==> src/rtl/spi_flash_responder_pkg.sv <==
// Shared opcodes and FSM state encoding for the SPI flash/SRAM responder.
package spi_flash_responder_pkg;

  localparam logic [7:0] SPI_CMD_READ  = 8'h03;
  localparam logic [7:0] SPI_CMD_WRITE = 8'h02;
  localparam logic [7:0] SPI_CMD_RDSR  = 8'h05;

  typedef enum logic [2:0] {
    SPIR_IDLE   = 3'd0,
    SPIR_CMD    = 3'd1,
    SPIR_ADDR   = 3'd2,
    SPIR_READ   = 3'd3,
    SPIR_WRITE  = 3'd4,
    SPIR_STATUS = 3'd5,
    SPIR_IGNORE = 3'd6
  } spir_state_e;

endpackage

==> src/rtl/spi_pin_sync.sv <==
// Synchronizer chains for cs/sclk/mosi plus rise/fall detection on sclk and cs.
module spi_pin_sync #(
  parameter int SYNC_STAGES = 2
) (
  input  logic clk,
  input  logic rst,
  input  logic cs,
  input  logic sclk,
  input  logic mosi,
  output logic cs_s,
  output logic mosi_s,
  output logic sclk_rise,
  output logic sclk_fall,
  output logic cs_rise,
  output logic cs_fall
);

  logic [SYNC_STAGES-1:0] cs_sync_q, cs_sync_d;
  logic [SYNC_STAGES-1:0] sclk_sync_q, sclk_sync_d;
  logic [SYNC_STAGES-1:0] mosi_sync_q, mosi_sync_d;
  logic                   cs_prev_q, cs_prev_d;
  logic                   sclk_prev_q, sclk_prev_d;

  always_comb begin
    cs_sync_d   = {cs_sync_q[SYNC_STAGES-2:0], cs};
    sclk_sync_d = {sclk_sync_q[SYNC_STAGES-2:0], sclk};
    mosi_sync_d = {mosi_sync_q[SYNC_STAGES-2:0], mosi};
    cs_prev_d   = cs_sync_q[SYNC_STAGES-1];
    sclk_prev_d = sclk_sync_q[SYNC_STAGES-1];
  end

  // cs resets to its idle (deasserted) level so no false edge appears after reset
  always_ff @(posedge clk or posedge rst) begin
    if (rst) begin
      cs_sync_q   <= '1;
      sclk_sync_q <= '0;
      mosi_sync_q <= '0;
      cs_prev_q   <= 1'b1;
      sclk_prev_q <= 1'b0;
    end else begin
      cs_sync_q   <= cs_sync_d;
      sclk_sync_q <= sclk_sync_d;
      mosi_sync_q <= mosi_sync_d;
      cs_prev_q   <= cs_prev_d;
      sclk_prev_q <= sclk_prev_d;
    end
  end

  assign cs_s      = cs_sync_q[SYNC_STAGES-1];
  assign mosi_s    = mosi_sync_q[SYNC_STAGES-1];
  assign sclk_rise = sclk_sync_q[SYNC_STAGES-1] & ~sclk_prev_q;
  assign sclk_fall = ~sclk_sync_q[SYNC_STAGES-1] & sclk_prev_q;
  assign cs_rise   = cs_sync_q[SYNC_STAGES-1] & ~cs_prev_q;
  assign cs_fall   = ~cs_sync_q[SYNC_STAGES-1] & cs_prev_q;

endmodule

==> src/rtl/spi_flash_responder.sv <==
// SPI mode-0 target emulating a serial flash/SRAM over an attached byte memory
// (READ 0x03, WRITE 0x02, RDSR 0x05, 24-bit address truncated to ADDR_W).
module spi_flash_responder
  import spi_flash_responder_pkg::*;
#(
  parameter int          ADDR_W      = 10,
  parameter int          SYNC_STAGES = 2,
  parameter logic [7:0]  STATUS_VAL  = 8'h00
) (
  input  logic              clk,
  input  logic              rst,
  input  logic              spi_cs,
  input  logic              spi_sclk,
  input  logic              spi_mosi,
  output logic              spi_miso,
  output logic              spi_miso_oe,
  output logic [ADDR_W-1:0] mem_addr,
  input  logic [7:0]        mem_rdata,
  output logic [7:0]        mem_wdata,
  output logic              mem_we,
  output logic              busy,
  output logic              cmd_err
);

  logic cs_s, mosi_s, sclk_rise, sclk_fall, cs_rise, cs_fall;

  spi_pin_sync #(.SYNC_STAGES(SYNC_STAGES)) u_sync (
    .clk       (clk),
    .rst       (rst),
    .cs        (spi_cs),
    .sclk      (spi_sclk),
    .mosi      (spi_mosi),
    .cs_s      (cs_s),
    .mosi_s    (mosi_s),
    .sclk_rise (sclk_rise),
    .sclk_fall (sclk_fall),
    .cs_rise   (cs_rise),
    .cs_fall   (cs_fall)
  );

  spir_state_e       state_q, state_d;
  logic [4:0]        bit_cnt_q, bit_cnt_d;
  logic [6:0]        rx_q, rx_d;
  logic [ADDR_W-1:0] addr_q, addr_d;
  logic [7:0]        tx_sh_q, tx_sh_d;
  logic [7:0]        tx_buf_q, tx_buf_d;
  logic [ADDR_W-1:0] mem_addr_q, mem_addr_d;
  logic [7:0]        mem_wdata_q, mem_wdata_d;
  logic              mem_we_q, mem_we_d;
  logic              cmd_err_q, cmd_err_d;
  logic              oe_q, oe_d;
  logic              op_wr_q, op_wr_d;
  logic              latch_q, latch_d;
  logic              inc_q, inc_d;
  logic [7:0]        byte_in;
  logic [ADDR_W-1:0] addr_shift;
  logic [ADDR_W-1:0] addr_one;

  assign byte_in    = {rx_q, mosi_s};
  assign addr_shift = {addr_q[ADDR_W-2:0], mosi_s};
  assign addr_one   = {{(ADDR_W-1){1'b0}}, 1'b1};

  always_comb begin
    state_d     = state_q;
    bit_cnt_d   = bit_cnt_q;
    rx_d        = rx_q;
    addr_d      = addr_q;
    tx_sh_d     = tx_sh_q;
    tx_buf_d    = tx_buf_q;
    mem_addr_d  = mem_addr_q;
    mem_wdata_d = mem_wdata_q;
    mem_we_d    = 1'b0;
    cmd_err_d   = 1'b0;
    oe_d        = oe_q;
    op_wr_d     = op_wr_q;
    latch_d     = 1'b0;
    inc_d       = 1'b0;

    // Deferred memory-side actions from the previous clk
    if (latch_q) tx_buf_d = mem_rdata;
    if (inc_q)   mem_addr_d = mem_addr_q + addr_one;

    if (cs_rise) begin
      state_d   = SPIR_IDLE;
      bit_cnt_d = '0;
      oe_d      = 1'b0;
    end else if (state_q == SPIR_IDLE) begin
      if (cs_fall) begin
        state_d   = SPIR_CMD;
        bit_cnt_d = '0;
      end
    end else if (!cs_s && sclk_rise) begin
      rx_d      = byte_in[6:0];
      bit_cnt_d = bit_cnt_q + 5'd1;
      case (state_q)
        SPIR_CMD: begin
          if (bit_cnt_q == 5'd7) begin
            bit_cnt_d = '0;
            case (byte_in)
              SPI_CMD_READ:  begin state_d = SPIR_ADDR;   op_wr_d = 1'b0; end
              SPI_CMD_WRITE: begin state_d = SPIR_ADDR;   op_wr_d = 1'b1; end
              SPI_CMD_RDSR:  state_d = SPIR_STATUS;
              default: begin
                state_d   = SPIR_IGNORE;
                cmd_err_d = 1'b1;
              end
            endcase
          end
        end
        SPIR_ADDR: begin
          addr_d = addr_shift;
          if (bit_cnt_q == 5'd23) begin
            bit_cnt_d  = '0;
            mem_addr_d = addr_shift;
            if (op_wr_q) begin
              state_d = SPIR_WRITE;
            end else begin
              state_d = SPIR_READ;
              latch_d = 1'b1;
            end
          end
        end
        SPIR_READ: begin
          if (bit_cnt_q == 5'd7) begin
            bit_cnt_d  = '0;
            mem_addr_d = mem_addr_q + addr_one;
            latch_d    = 1'b1;
          end
        end
        SPIR_WRITE: begin
          if (bit_cnt_q == 5'd7) begin
            bit_cnt_d   = '0;
            mem_wdata_d = byte_in;
            mem_we_d    = 1'b1;
            inc_d       = 1'b1;
          end
        end
        SPIR_STATUS: begin
          if (bit_cnt_q == 5'd7) bit_cnt_d = '0;
        end
        default: bit_cnt_d = '0;
      endcase
    end else if (!cs_s && sclk_fall &&
                 (state_q == SPIR_READ || state_q == SPIR_STATUS)) begin
      // A fall with no bits counted is a byte boundary: reload instead of shifting
      oe_d = 1'b1;
      if (bit_cnt_q == 5'd0)
        tx_sh_d = (state_q == SPIR_READ) ? tx_buf_q : STATUS_VAL;
      else
        tx_sh_d = {tx_sh_q[6:0], 1'b0};
    end
  end

  always_ff @(posedge clk or posedge rst) begin
    if (rst) begin
      state_q     <= SPIR_IDLE;
      bit_cnt_q   <= '0;
      rx_q        <= '0;
      addr_q      <= '0;
      tx_sh_q     <= '0;
      tx_buf_q    <= '0;
      mem_addr_q  <= '0;
      mem_wdata_q <= '0;
      mem_we_q    <= 1'b0;
      cmd_err_q   <= 1'b0;
      oe_q        <= 1'b0;
      op_wr_q     <= 1'b0;
      latch_q     <= 1'b0;
      inc_q       <= 1'b0;
    end else begin
      state_q     <= state_d;
      bit_cnt_q   <= bit_cnt_d;
      rx_q        <= rx_d;
      addr_q      <= addr_d;
      tx_sh_q     <= tx_sh_d;
      tx_buf_q    <= tx_buf_d;
      mem_addr_q  <= mem_addr_d;
      mem_wdata_q <= mem_wdata_d;
      mem_we_q    <= mem_we_d;
      cmd_err_q   <= cmd_err_d;
      oe_q        <= oe_d;
      op_wr_q     <= op_wr_d;
      latch_q     <= latch_d;
      inc_q       <= inc_d;
    end
  end

  assign spi_miso    = oe_q & tx_sh_q[7];
  assign spi_miso_oe = oe_q;
  assign mem_addr    = mem_addr_q;
  assign mem_wdata   = mem_wdata_q;
  assign mem_we      = mem_we_q;
  assign cmd_err     = cmd_err_q;
  assign busy        = ~cs_s;

endmodule

==> config.mk <==
export PLATFORM = asap7
export DESIGN_NAME = spi_flash_responder
export DESIGN_NICKNAME = d
export VERILOG_FILES = /design/src/rtl/spi_flash_responder_pkg.sv /design/src/rtl/spi_pin_sync.sv /design/src/rtl/spi_flash_responder.sv
export SDC_FILE = /design/constraint.sdc
export NUM_CORES = 1
export LEC_CHECK = 0
export ABC_AREA = 1
export BUFFER_PORTS_ARGS = -buffer_cell BUFx2_ASAP7_75t_R
export CAP_MARGIN = 20
export CORE_ASPECT_RATIO = 0.8
export CORE_MARGIN = 1
export CORE_UTILIZATION = 35
export CORNER = BC
export DETAILED_ROUTE_END_ITERATION = 12
export GPL_TIMING_DRIVEN = 0
export HOLD_SLACK_MARGIN = 8.0
export PLACE_DENSITY = 0.58
export SETUP_SLACK_MARGIN = 15.0
export SLEW_MARGIN = 15
export SYNTH_ARGS = -nofsm -noshare
export SYNTH_HDL_FRONTEND = slang
export SYNTH_HIERARCHICAL = 1
export SYNTH_MINIMUM_KEEP_SIZE = 0
export SYNTH_SLANG_ARGS = --single-unit
==> constraint.sdc <==
# times in ps, capacitances in fF
create_clock -name clk -period 300 [get_ports clk]
set_input_delay 60 -clock clk [delete_from_list [all_inputs] [get_ports clk]]
set_output_delay 60 -clock clk [all_outputs]
set_load 2 [all_outputs]
==> impl_metrics.csv, run 1 <==
group,metric,value,unit
timing,worst_pin_slew,119,ps
cts,cts_setup_buffers,0,
synthesis,syn_inst,421,
place,place_hpwl,814,um
final_layout,drive_gt1_share,26.2,%
cts,cts_hold_buffers,0,
die,core_area,164,um2
worst_setup_path,critPathKind,"reg2reg",
synthesis,synth_area,58.7,um2
grt,grt_pass1_wl,1760,um
die,ios,36,
place,gp_congestion,0.552,
grt,grt_pass1_vias,3638,
run_status,status,"completed",
cts,numCtsBuffers,9,
timing,period_minus_slack,234,ps
cts,cts.clk_slew.worst_paths,16,ps
synthesis,synth-seq-area-share,45.9,%
routing,drc,0,
die,dieHeight,13.6,um
timing,tns,0,ps
timing,slew_violations,0,
timing,fin_skew,3.14,ps
routing,post_drt_wl_per_cell,1.67,um
worst_setup_path,critPathLaunchType,"flip-flop",
synthesis,netlist-cell-type-count,35,
cts,cts_tree,"built",
die,die_w,16.5,um
synthesis,yosys_warnings,33,
cts,htree_num_levels,3,
cts,cts-root-buf,"BUFx4",
routing,viasPerCell,6.14,
worst_setup_path,crit_path_end_kind,"flip-flop",
routing,drt-initial-drc-count,87,
min_path,holdPathEnd,"u_sync/sclk_sync_q[0]$_DFF_PP0_",
die,start_util,35.9,%
synthesis,postSynthAreaPerCell,0.139,um2
final_layout,nFillCells,823,
grt,grt.overflow.total,0,
routing,vias,3860,
synthesis,yosysTopAreaCellShare,45.9,%
min_path,hold_path_depth,2,
timing,rsz0062_at_grt,"no",
worst_setup_path,r2r-end,"mem_wdata[3]$_DFFE_PP0P_",
grt,grt_start_max_net_pins,34,
timing,fmax,4270,MHz
worst_setup_path,r2r-start,"u_sync/cs_prev_q$_DFF_PP1_",
synthesis,synth_top_area_cell,"DFFASRHQNx1",
power,ir_drop,0.00392,V
timing,hold_viol_final,0,
worst_setup_path,worstPathArrival,269,ps
timing,fin_crit_sh,78.1,%
die,rows,42,
final_layout,nets,553,
final_layout,final_cell_mix,"71 x DFFASRHQNx1, 71 x TIEHIx1, 65 x INVx1",
routing,drtPass1Iterations,3,
cts,clock_latency,48,ps
job,drv_cap,0,
place,port_buffers,35,
power,leakage,0.0336,uW
worst_setup_path,required,334,ps
power,powerDensity,16000,mW/mm2
routing,wl,1050,um
timing,slew_headroom,62.9,%
routing,detail-route-antenna-nets,0,
timing,holdWs,22.4,ps
worst_setup_path,r2r_slack,66,ps
min_path,hold_path_class,"in2reg",
min_path,hold_start,"spi_sclk",
cts,cts_resized,0,
die,die_area,224,um2
final_layout,area_growth,17.7,%
timing,setup_violations,0,
worst_setup_path,critPathMaxFanout,10,
final_layout,diodes,0,
grt,track_usage,6.25,%
cts,cts.sinks,71,
synthesis,synth-seq-cells,71,
worst_setup_path,reg2reg_depth,11,
cts,cts_buffer_depth,2,
synthesis,synthTopCellsByArea,"DFFASRHQNx1 46%, NAND2x1 6.0%, NOR2x1 6.0%, OAI21x1 5.8%, AO21x1 5.5%",
[cells in the mapped netlist]
library cell and n:
AND4x2 1, AND2x2 8, XOR2x2 7, INVx4 3, AND4x1 3, OA211x2 1, XNOR2x2 2, OR2x2 1
AND3x1 15, AO22x1 8, AOI22x1 3, AO21x2 4, INVx2 7, OA21x2 23, BUFx4f 1, OAI22x1 6
BUFx6f 3, DFFASRHQNx1 71, AO21x1 37, AND3x2 1, NAND2x1 40, AOI21x1 10, OR4x1 2, NAND3x1 1
BUFx3 2, NOR2x1 40, INVx3 3, INVx1 66, OAI21x1 29, TIEHIx1 2, AND2x4 3, AO221x1 1
BUFx2 5, NOR2x2 7, NAND2x2 5
[sequential cells by signal (all words and copies together), names as in the netlist]
signal	cells
rx_q	7
u_sync/cs_prev_q	1
u_sync/sclk_sync_q	2
op_wr_q	1
mem_wdata	8
bit_cnt_q	5
tx_buf_q	8
addr_q	9
u_sync/sclk_prev_q	1
cmd_err	1
state_q	3
mem_addr	10
inc_q	1
spi_miso_oe	1
u_sync/cs_sync_q	2
tx_sh_q	8
u_sync/mosi_sync_q	2
latch_q	1
[where the power goes]
part / internal [uW] / switching (uW)
registers: 324 / 64.5
clock network: 135 / 123
logic: 179 / 275
[worst max-delay path by stage]
stage | startpoint | end | slack [ps] | cells after the start
after floorplan | u_sync/cs_prev_q$_DFF_PP1_ | mem_wdata[3]$_DFFE_PP0P_ | 80 | 11
after global placement | u_sync/cs_prev_q$_DFF_PP1_ | mem_wdata[3]$_DFFE_PP0P_ | 68 | 11
after detailed placement | u_sync/cs_prev_q$_DFF_PP1_ | mem_wdata[3]$_DFFE_PP0P_ | 67 | 11
after CTS | u_sync/cs_prev_q$_DFF_PP1_ | mem_wdata[3]$_DFFE_PP0P_ | 65 | 11
after global routing | u_sync/cs_prev_q$_DFF_PP1_ | mem_wdata[3]$_DFFE_PP0P_ | 57 | 11
final | u_sync/cs_prev_q$_DFF_PP1_ | mem_wdata[3]$_DFFE_PP0P_ | 66 | 11
[cells by family after synthesis]
family / synth area share, %
AND/OR/NAND/NOR: 20.8
AO/OA/AOI/OAI: 22.4
buffers and inverters: 8.30
flip-flops: 45.9
XOR/XNOR: 2.46
other: 0.149
[metrics by stage]
| stage | util [%] | std cells | instance area (um2) | setup WS [ps] | total power [uW] |
|---|---|---|---|---|---|
| floorplan | - | 490 | 61.7 | 80.4 | 798 |
| global placement | 40.8 | 609 | 66.7 | 67.7 | 843 |
| detailed placement | 41.0 | 610 | 67.0 | 66.8 | 849 |
| CTS | 42.1 | 626 | 68.8 | 64.6 | 1110 |
| global route | 42.2 | 629 | 69.0 | 56.6 | 1140 |
| finish | 42.2 | 629 | 69.0 | 65.8 | 1100 |
[layout make-up]
type,count,area [um2],share of cell area [%]
buffer,11,1.09,1.58
clock buffer,14,1.65,2.39
clock inverter,2,0.146,0.211
inverter,79,3.79,5.49
multi-input combinational,258,26.8,38.8
sequential,71,26.9,39.0
tap,84,2.45,3.55
tie,71,3.11,4.50
timing repair buffer,39,3.09,4.48
[routing by layer]
| metal | track usage [%] | vias to the layer above | wire (um) |
|---|---|---|---|
| M1 | - | 1512 | - |
| M2 | 15.9 | 2148 | 491 |
| M3 | 10.7 | 164 | 455 |
| M4 | 2.85 | 36 | 83 |
| M5 | 1.50 | 0 | 21 |
| M6 | 0 | 0 | 0 |
| M7 | 0 | - | 0 |
[critical path: stages (launching register included)]
cell,delay [ps]
DFFASRHQNx1,52
INVx2,9
NOR2x1,12
INVx2,14
AND3x1,22
BUFx6f,17
AND4x2,33
AND2x4,18
INVx4,6
BUFx6f,15
NOR2x1,8
AO21x2,13
(Power assumes the default switching activity.)
==> inputs of run 2 (changes only) <==
clock period = 240 ps   (was 300 ps; I/O delays follow)
==> run 2 against run 1 <==
  * Flip-flop and latch count unchanged
  * Power increased by 26%
  * Combinational power is 27% higher
  * First-iteration DRC count grew 1.1%
  * Utilization rose by 0.47 points
  * Sequential share of layout area shrank 0.43 points
  * Die area stayed put
  * Final area is 1.1% higher
  * Cell count grew 1.4%
  * Register-to-register slack worse by 46 ps
  * Clock-buffer cell count did not move
==> impl_metrics.csv, run 2 (synthesis results as in run 1) <==
group,metric,value,unit
worst_setup_path,critPathLaunchType,"flip-flop",
worst_setup_path,worstPathArrival,254,ps
cts,cts.clk_slew.worst_paths,17,ps
worst_setup_path,critPathMaxFanout,10,
grt,track_usage,6.26,%
worst_setup_path,max_stage_delay,55,ps
timing,setup_violations,0,
cts,cts_buffer_depth,2,
routing,drc,0,
worst_setup_path,cp_num_buf_inv,3,
final_layout,area_growth,19.0,%
die,rows,42,
place,port_buffers,35,
final_layout,diodes,0,
timing,fin_crit_sh,91.6,%
worst_setup_path,path_depth,9,
routing,detail-route-antenna-nets,0,
timing,period_minus_slack,220,ps
final_layout,final_cell_mix,"71 x DFFASRHQNx1, 71 x TIEHIx1, 64 x INVx1",
timing,worst_pin_slew,121,ps
final_layout,nets,562,
final_layout,drive_gt1_share,27.6,%
routing,wl,1050,um
cts,cts.sinks,71,
timing,slew_violations,0,
worst_setup_path,crit_path_end_kind,"flip-flop",
cts,numCtsBuffers,9,
grt,grt.overflow.total,0,
run_status,status,"completed",
job,drv_cap,0,
routing,drtPass1Iterations,3,
power,leakage,0.0344,uW
cts,cts-root-buf,"BUFx4",
cts,htree_num_levels,3,
place,gp_congestion,0.552,
die,die_area,224,um2
routing,drt-initial-drc-count,88,
timing,fin_skew,3.06,ps
grt,grt_pass1_wl,1770,um
place,place_hpwl,814,um
die,die_w,16.5,um
grt,grt_pass1_vias,3656,
routing,post_drt_wl_per_cell,1.65,um
worst_setup_path,reg2reg_depth,9,
final_layout,nFillCells,829,
die,ios,36,
timing,rsz0062_at_grt,"yes",
die,core_area,164,um2
timing,slew_headroom,62.1,%
worst_setup_path,required,274,ps
worst_setup_path,cpMaxStageDelayCell,"DFFASRHQNx1",
cts,clock_latency,47,ps
timing,tns,0,ps
routing,viasPerCell,6.12,
worst_setup_path,critPathTopFamily,"simple AND/OR/NAND/NOR gates",
worst_setup_path,crit_chain,"INVx3 > NOR2x2 > NAND2x1 > INVx2 > BUFx6f > NAND2x1 > AND3x1 > OAI21x1 > OAI21x1",
grt,grt_start_max_net_pins,34,
cts,cts_tree,"built",
timing,hold_viol_final,0,
die,start_util,35.9,%
power,ir_drop,0.00492,V
final_layout,postLayoutCoreUtil,42.7,%
worst_setup_path,r2r_slack,20,ps
worst_setup_path,critPathKind,"reg2reg",
timing,fmax,4550,MHz
power,finalPower,1390,uW
die,dieHeight,13.6,um
power,powerDensity,19900,mW/mm2
min_path,hold_path_depth,2,
min_path,hold_path_class,"in2reg",
routing,vias,3907,
final_layout,largest_reg_flops,10,
[run 2: cell types whose count changed in the layout (fill, tap and decap cells not counted)]
cell / delta
INVx1: -1
BUFx2: +3
BUFx3: +6
INVx3: +1
[run 2: final timing paths]
| path | to | start |
|---|---|---|
| worst max-delay path | state_q[0]$_DFFE_PP0P_ | state_q[2]$_DFFE_PP0P_ |
| max in group asynchronous | mem_addr[5]$_DFF_PP0_ | rst |
| worst min-delay path | tx_buf_q[1]$_DFFE_PP0P_ | mem_rdata[1] |
| worst min register to register | u_sync/sclk_sync_q[1]$_DFF_PP0_ | u_sync/sclk_sync_q[0]$_DFF_PP0_ |
| worst max register to register | state_q[0]$_DFFE_PP0P_ | state_q[2]$_DFFE_PP0P_ |
| min in group asynchronous | u_sync/sclk_sync_q[0]$_DFF_PP0_ | rst |
[run 2: routing by layer]
layer  global-route usage, %  share of wire [%]  wire (um)
M5                      1.50                2.0         21
M7                         0                  0          0
M3                      10.7                 43        455
M6                         0                  0          0
M2                      15.9                 48        502
M4                      2.85                7.0         74
[run 2: through the flow]
stage                     hold slack [ps]  instance area (um2)  std cells  setup slack (ps)
after CTS                            8.71                 69.3        632              16.2
after global placement               31.0                 66.7        609              7.71
after floorplan                      30.8                 61.7        490              20.4
after detailed placement             31.2                 67.0        610              6.77
final                                12.2                 69.8        638              20.1
after global routing                 9.38                 69.8        638              11.9
[run 2: report_power, final]
part	total (uW)	switching, uW	internal, uW
Combinational	577	345	231
Sequential	486	80.9	405
Clock	323	154	169
Total	1390	580	806
[run 2: layout make-up]
cell class | instances | area, um2 | area share [%]
flip-flops and latches | 71 | 26.9 | 38.6
multi-input cells | 258 | 26.8 | 38.4
repair buffers | 48 | 3.83 | 5.49
inverters | 79 | 3.82 | 5.47
tie cells | 71 | 3.11 | 4.45
well taps | 84 | 2.45 | 3.51
clock buffers | 14 | 1.65 | 2.36
plain buffers | 11 | 1.09 | 1.57
clock inverters | 2 | 0.146 | 0.209
[run 2: worst register-to-register path, delay by kind of cell, from the launching register on]
family	cells	stage delay (ps)
buf+inv	3	53
simple gates	4	73
flops	1	55
compound gates	2	27
[run 2: what timing repair did]
action	in CTS	in global routing
setup buffers	3	3
resized for setup	1	1
setup endpoints to repair	4	13
hold buffers	3	3
pin swaps	1	2
endpoints found under the hold margin	3	3
==> inputs of run 3 (changes only) <==
CORE_UTILIZATION = 40   (was 35)
PLACE_DENSITY = 0.64   (was 0.58)
SETUP_SLACK_MARGIN = 40.0   (was 15.0)
==> run 3 against run 2 <==
  * First-iteration DRC count decreased by 38%
  * Sequential power decreased by 0.8%
  * Highest routed layer unchanged
  * Combinational power increased by 22%
  * Final area increased by 7.8%
  * Register-to-register slack improved by 10 ps
  * Clock power increased by 13%
==> impl_metrics.csv, run 3 (synthesis results as in run 1) <==
group,metric,value,unit
place,place_ws,8.28,ps
timing,worst_pin_slew,118,ps
routing,drc,0,
worst_setup_path,critPathLaunchType,"flip-flop",
run_status,status,"completed",
worst_setup_path,crit_chain,"BUFx3 > INVx4 > INVx3 > AND3x1 > BUFx6f > AND4x2 > AND2x4 > INVx4 > BUFx6f > NOR2x2 > AO21x2",
final_layout,postLayoutCoreUtil,52.9,%
worst_setup_path,cpMaxStageDelayCell,"DFFASRHQNx1",
die,start_util,41.3,%
routing,vias,4185,
worst_setup_path,critPathKind,"reg2reg",
routing,drtPass1Iterations,2,
final_layout,nets,606,
final_layout,nFillCells,766,
grt,grt_pass1_vias,3915,
worst_setup_path,reg2reg_depth,11,
timing,hold_viol_final,0,
worst_setup_path,r2r-end,"mem_wdata[3]$_DFFE_PP0P_",
final_layout,final_cells,676,
place,port_buffers,35,
cts,cts_tree,"built",
timing,rsz0062_at_grt,"yes",
die,dieHeight,12.8,um
die,rows,39,
routing,viasPerCell,6.19,
timing,fmax,4760,MHz
routing,post_drt_wl_per_cell,1.65,um
min_path,hold_path_class,"in2async",
place,place_hpwl,804,um
job,drv_cap,0,
timing,tns,0,ps
worst_setup_path,cp_num_buf_inv,6,
final_layout,largest_reg_flops,10,
worst_setup_path,worstPathArrival,244,ps
routing,drt-initial-drc-count,55,
grt,grt_start_max_net_pins,34,
timing,fin_ws,30.1,ps
power,powerDensity,20600,mW/mm2
routing,wl,1110,um
cts,cts-root-buf,"BUFx4",
worst_setup_path,r2r_slack,30,ps
final_layout,area_growth,28.2,%
power,ir_drop,0.00526,V
die,ios,36,
grt,grt_pass1_wl,1820,um
cts,numCtsBuffers,9,
final_layout,diodes,0,
place,gp_congestion,0.531,
power,leakage,0.0414,uW
worst_setup_path,critPathMaxFanout,4,
final_layout,final_cell_mix,"71 x DFFASRHQNx1, 71 x TIEHIx1, 60 x INVx1",
routing,detail-route-antenna-nets,0,
timing,slew_violations,0,
cts,cts.sinks,71,
cts,clock_latency,48,ps
timing,setup_violations,0,
place,dp.cells,604,
cts,cts.clk_slew.worst_paths,17,ps
timing,slew_headroom,63.2,%
worst_setup_path,required,274,ps
cts,cts_buffer_depth,2,
die,core_area,142,um2
grt,track_usage,7.08,%
worst_setup_path,r2r-start,"u_sync/cs_sync_q[1]$_DFF_PP1_",
worst_setup_path,crit_path_end_kind,"flip-flop",
timing,period_minus_slack,210,ps
worst_setup_path,critPathTopFamily,"simple AND/OR/NAND/NOR gates",
worst_setup_path,max_stage_delay,50,ps
timing,fin_skew,3.30,ps
grt,grt.overflow.total,0,
final_layout,drive_gt1_share,36.1,%
cts,htree_num_levels,3,
die,die_w,15.5,um
timing,holdWs,12.0,ps
timing,fin_crit_sh,87.5,%
die,die_area,199,um2
## run 3: worst max path at each step
stage                                   from                  endpoint  cells after the start
4_1_cts           u_sync/cs_prev_q$_DFF_PP1_  mem_wdata[3]$_DFFE_PP0P_                     11
2_1_floorplan     u_sync/cs_prev_q$_DFF_PP1_  mem_wdata[3]$_DFFE_PP0P_                     11
5_1_grt               state_q[2]$_DFFE_PP0P_  bit_cnt_q[1]$_DFFE_PP0P_                      8
3_3_place_gp      u_sync/cs_prev_q$_DFF_PP1_  mem_wdata[3]$_DFFE_PP0P_                     11
6_report       u_sync/cs_sync_q[1]$_DFF_PP1_  mem_wdata[3]$_DFFE_PP0P_                     11
3_5_place_dp      u_sync/cs_prev_q$_DFF_PP1_  mem_wdata[3]$_DFFE_PP0P_                     11
## run 3: area by class of cell
| type | count | area [um2] | share of cell area [%] |
|---|---|---|---|
| timing repair buffer | 92 | 7.83 | 10.4 |
| multi-input combinational | 258 | 27.9 | 37.1 |
| buffer | 11 | 1.22 | 1.63 |
| clock inverter | 3 | 0.248 | 0.330 |
| clock buffer | 13 | 1.79 | 2.38 |
| sequential | 71 | 26.9 | 35.8 |
| tie | 71 | 3.11 | 4.13 |
| inverter | 79 | 3.94 | 5.23 |
| tap | 78 | 2.27 | 3.02 |
## run 3: power breakdown
part           switching [uW]  leakage [uW]  internal [uW]
clock                     166       0.00170            199
combinational             390        0.0322            314
sequential               76.7       0.00743            405
## run 3: metal layers
| metal | GRT usage [%] | wire length [um] | vias to the layer above |
|---|---|---|---|
| M2 | 16.7 | 471 | 2362 |
| M7 | 0 | 0 | - |
| M1 | - | - | 1618 |
| M5 | 1.95 | 24 | 0 |
| M4 | 2.48 | 84 | 27 |
| M3 | 13.6 | 535 | 178 |
| M6 | 0 | 0 | 0 |
## run 3: metrics by stage
stage          area, um2  power (uW)
3_3_place_gp        66.8        1050
6_report            75.2        1550
3_5_place_dp        67.1        1060
4_1_cts             72.4        1500
2_1_floorplan       62.0         999
5_1_grt             75.2        1600
## run 3: what timing repair did
| action | in CTS | in global routing |
|---|---|---|
| hold endpoints to repair | 3 | 0 |
| resized for setup | 9 | 16 |
| pin swaps | 5 | 9 |
| endpoints found under the setup margin | 44 | 39 |
| cloned | 1 | 1 |
| setup buffers | 26 | 22 |
| hold buffers | 6 | 0 |
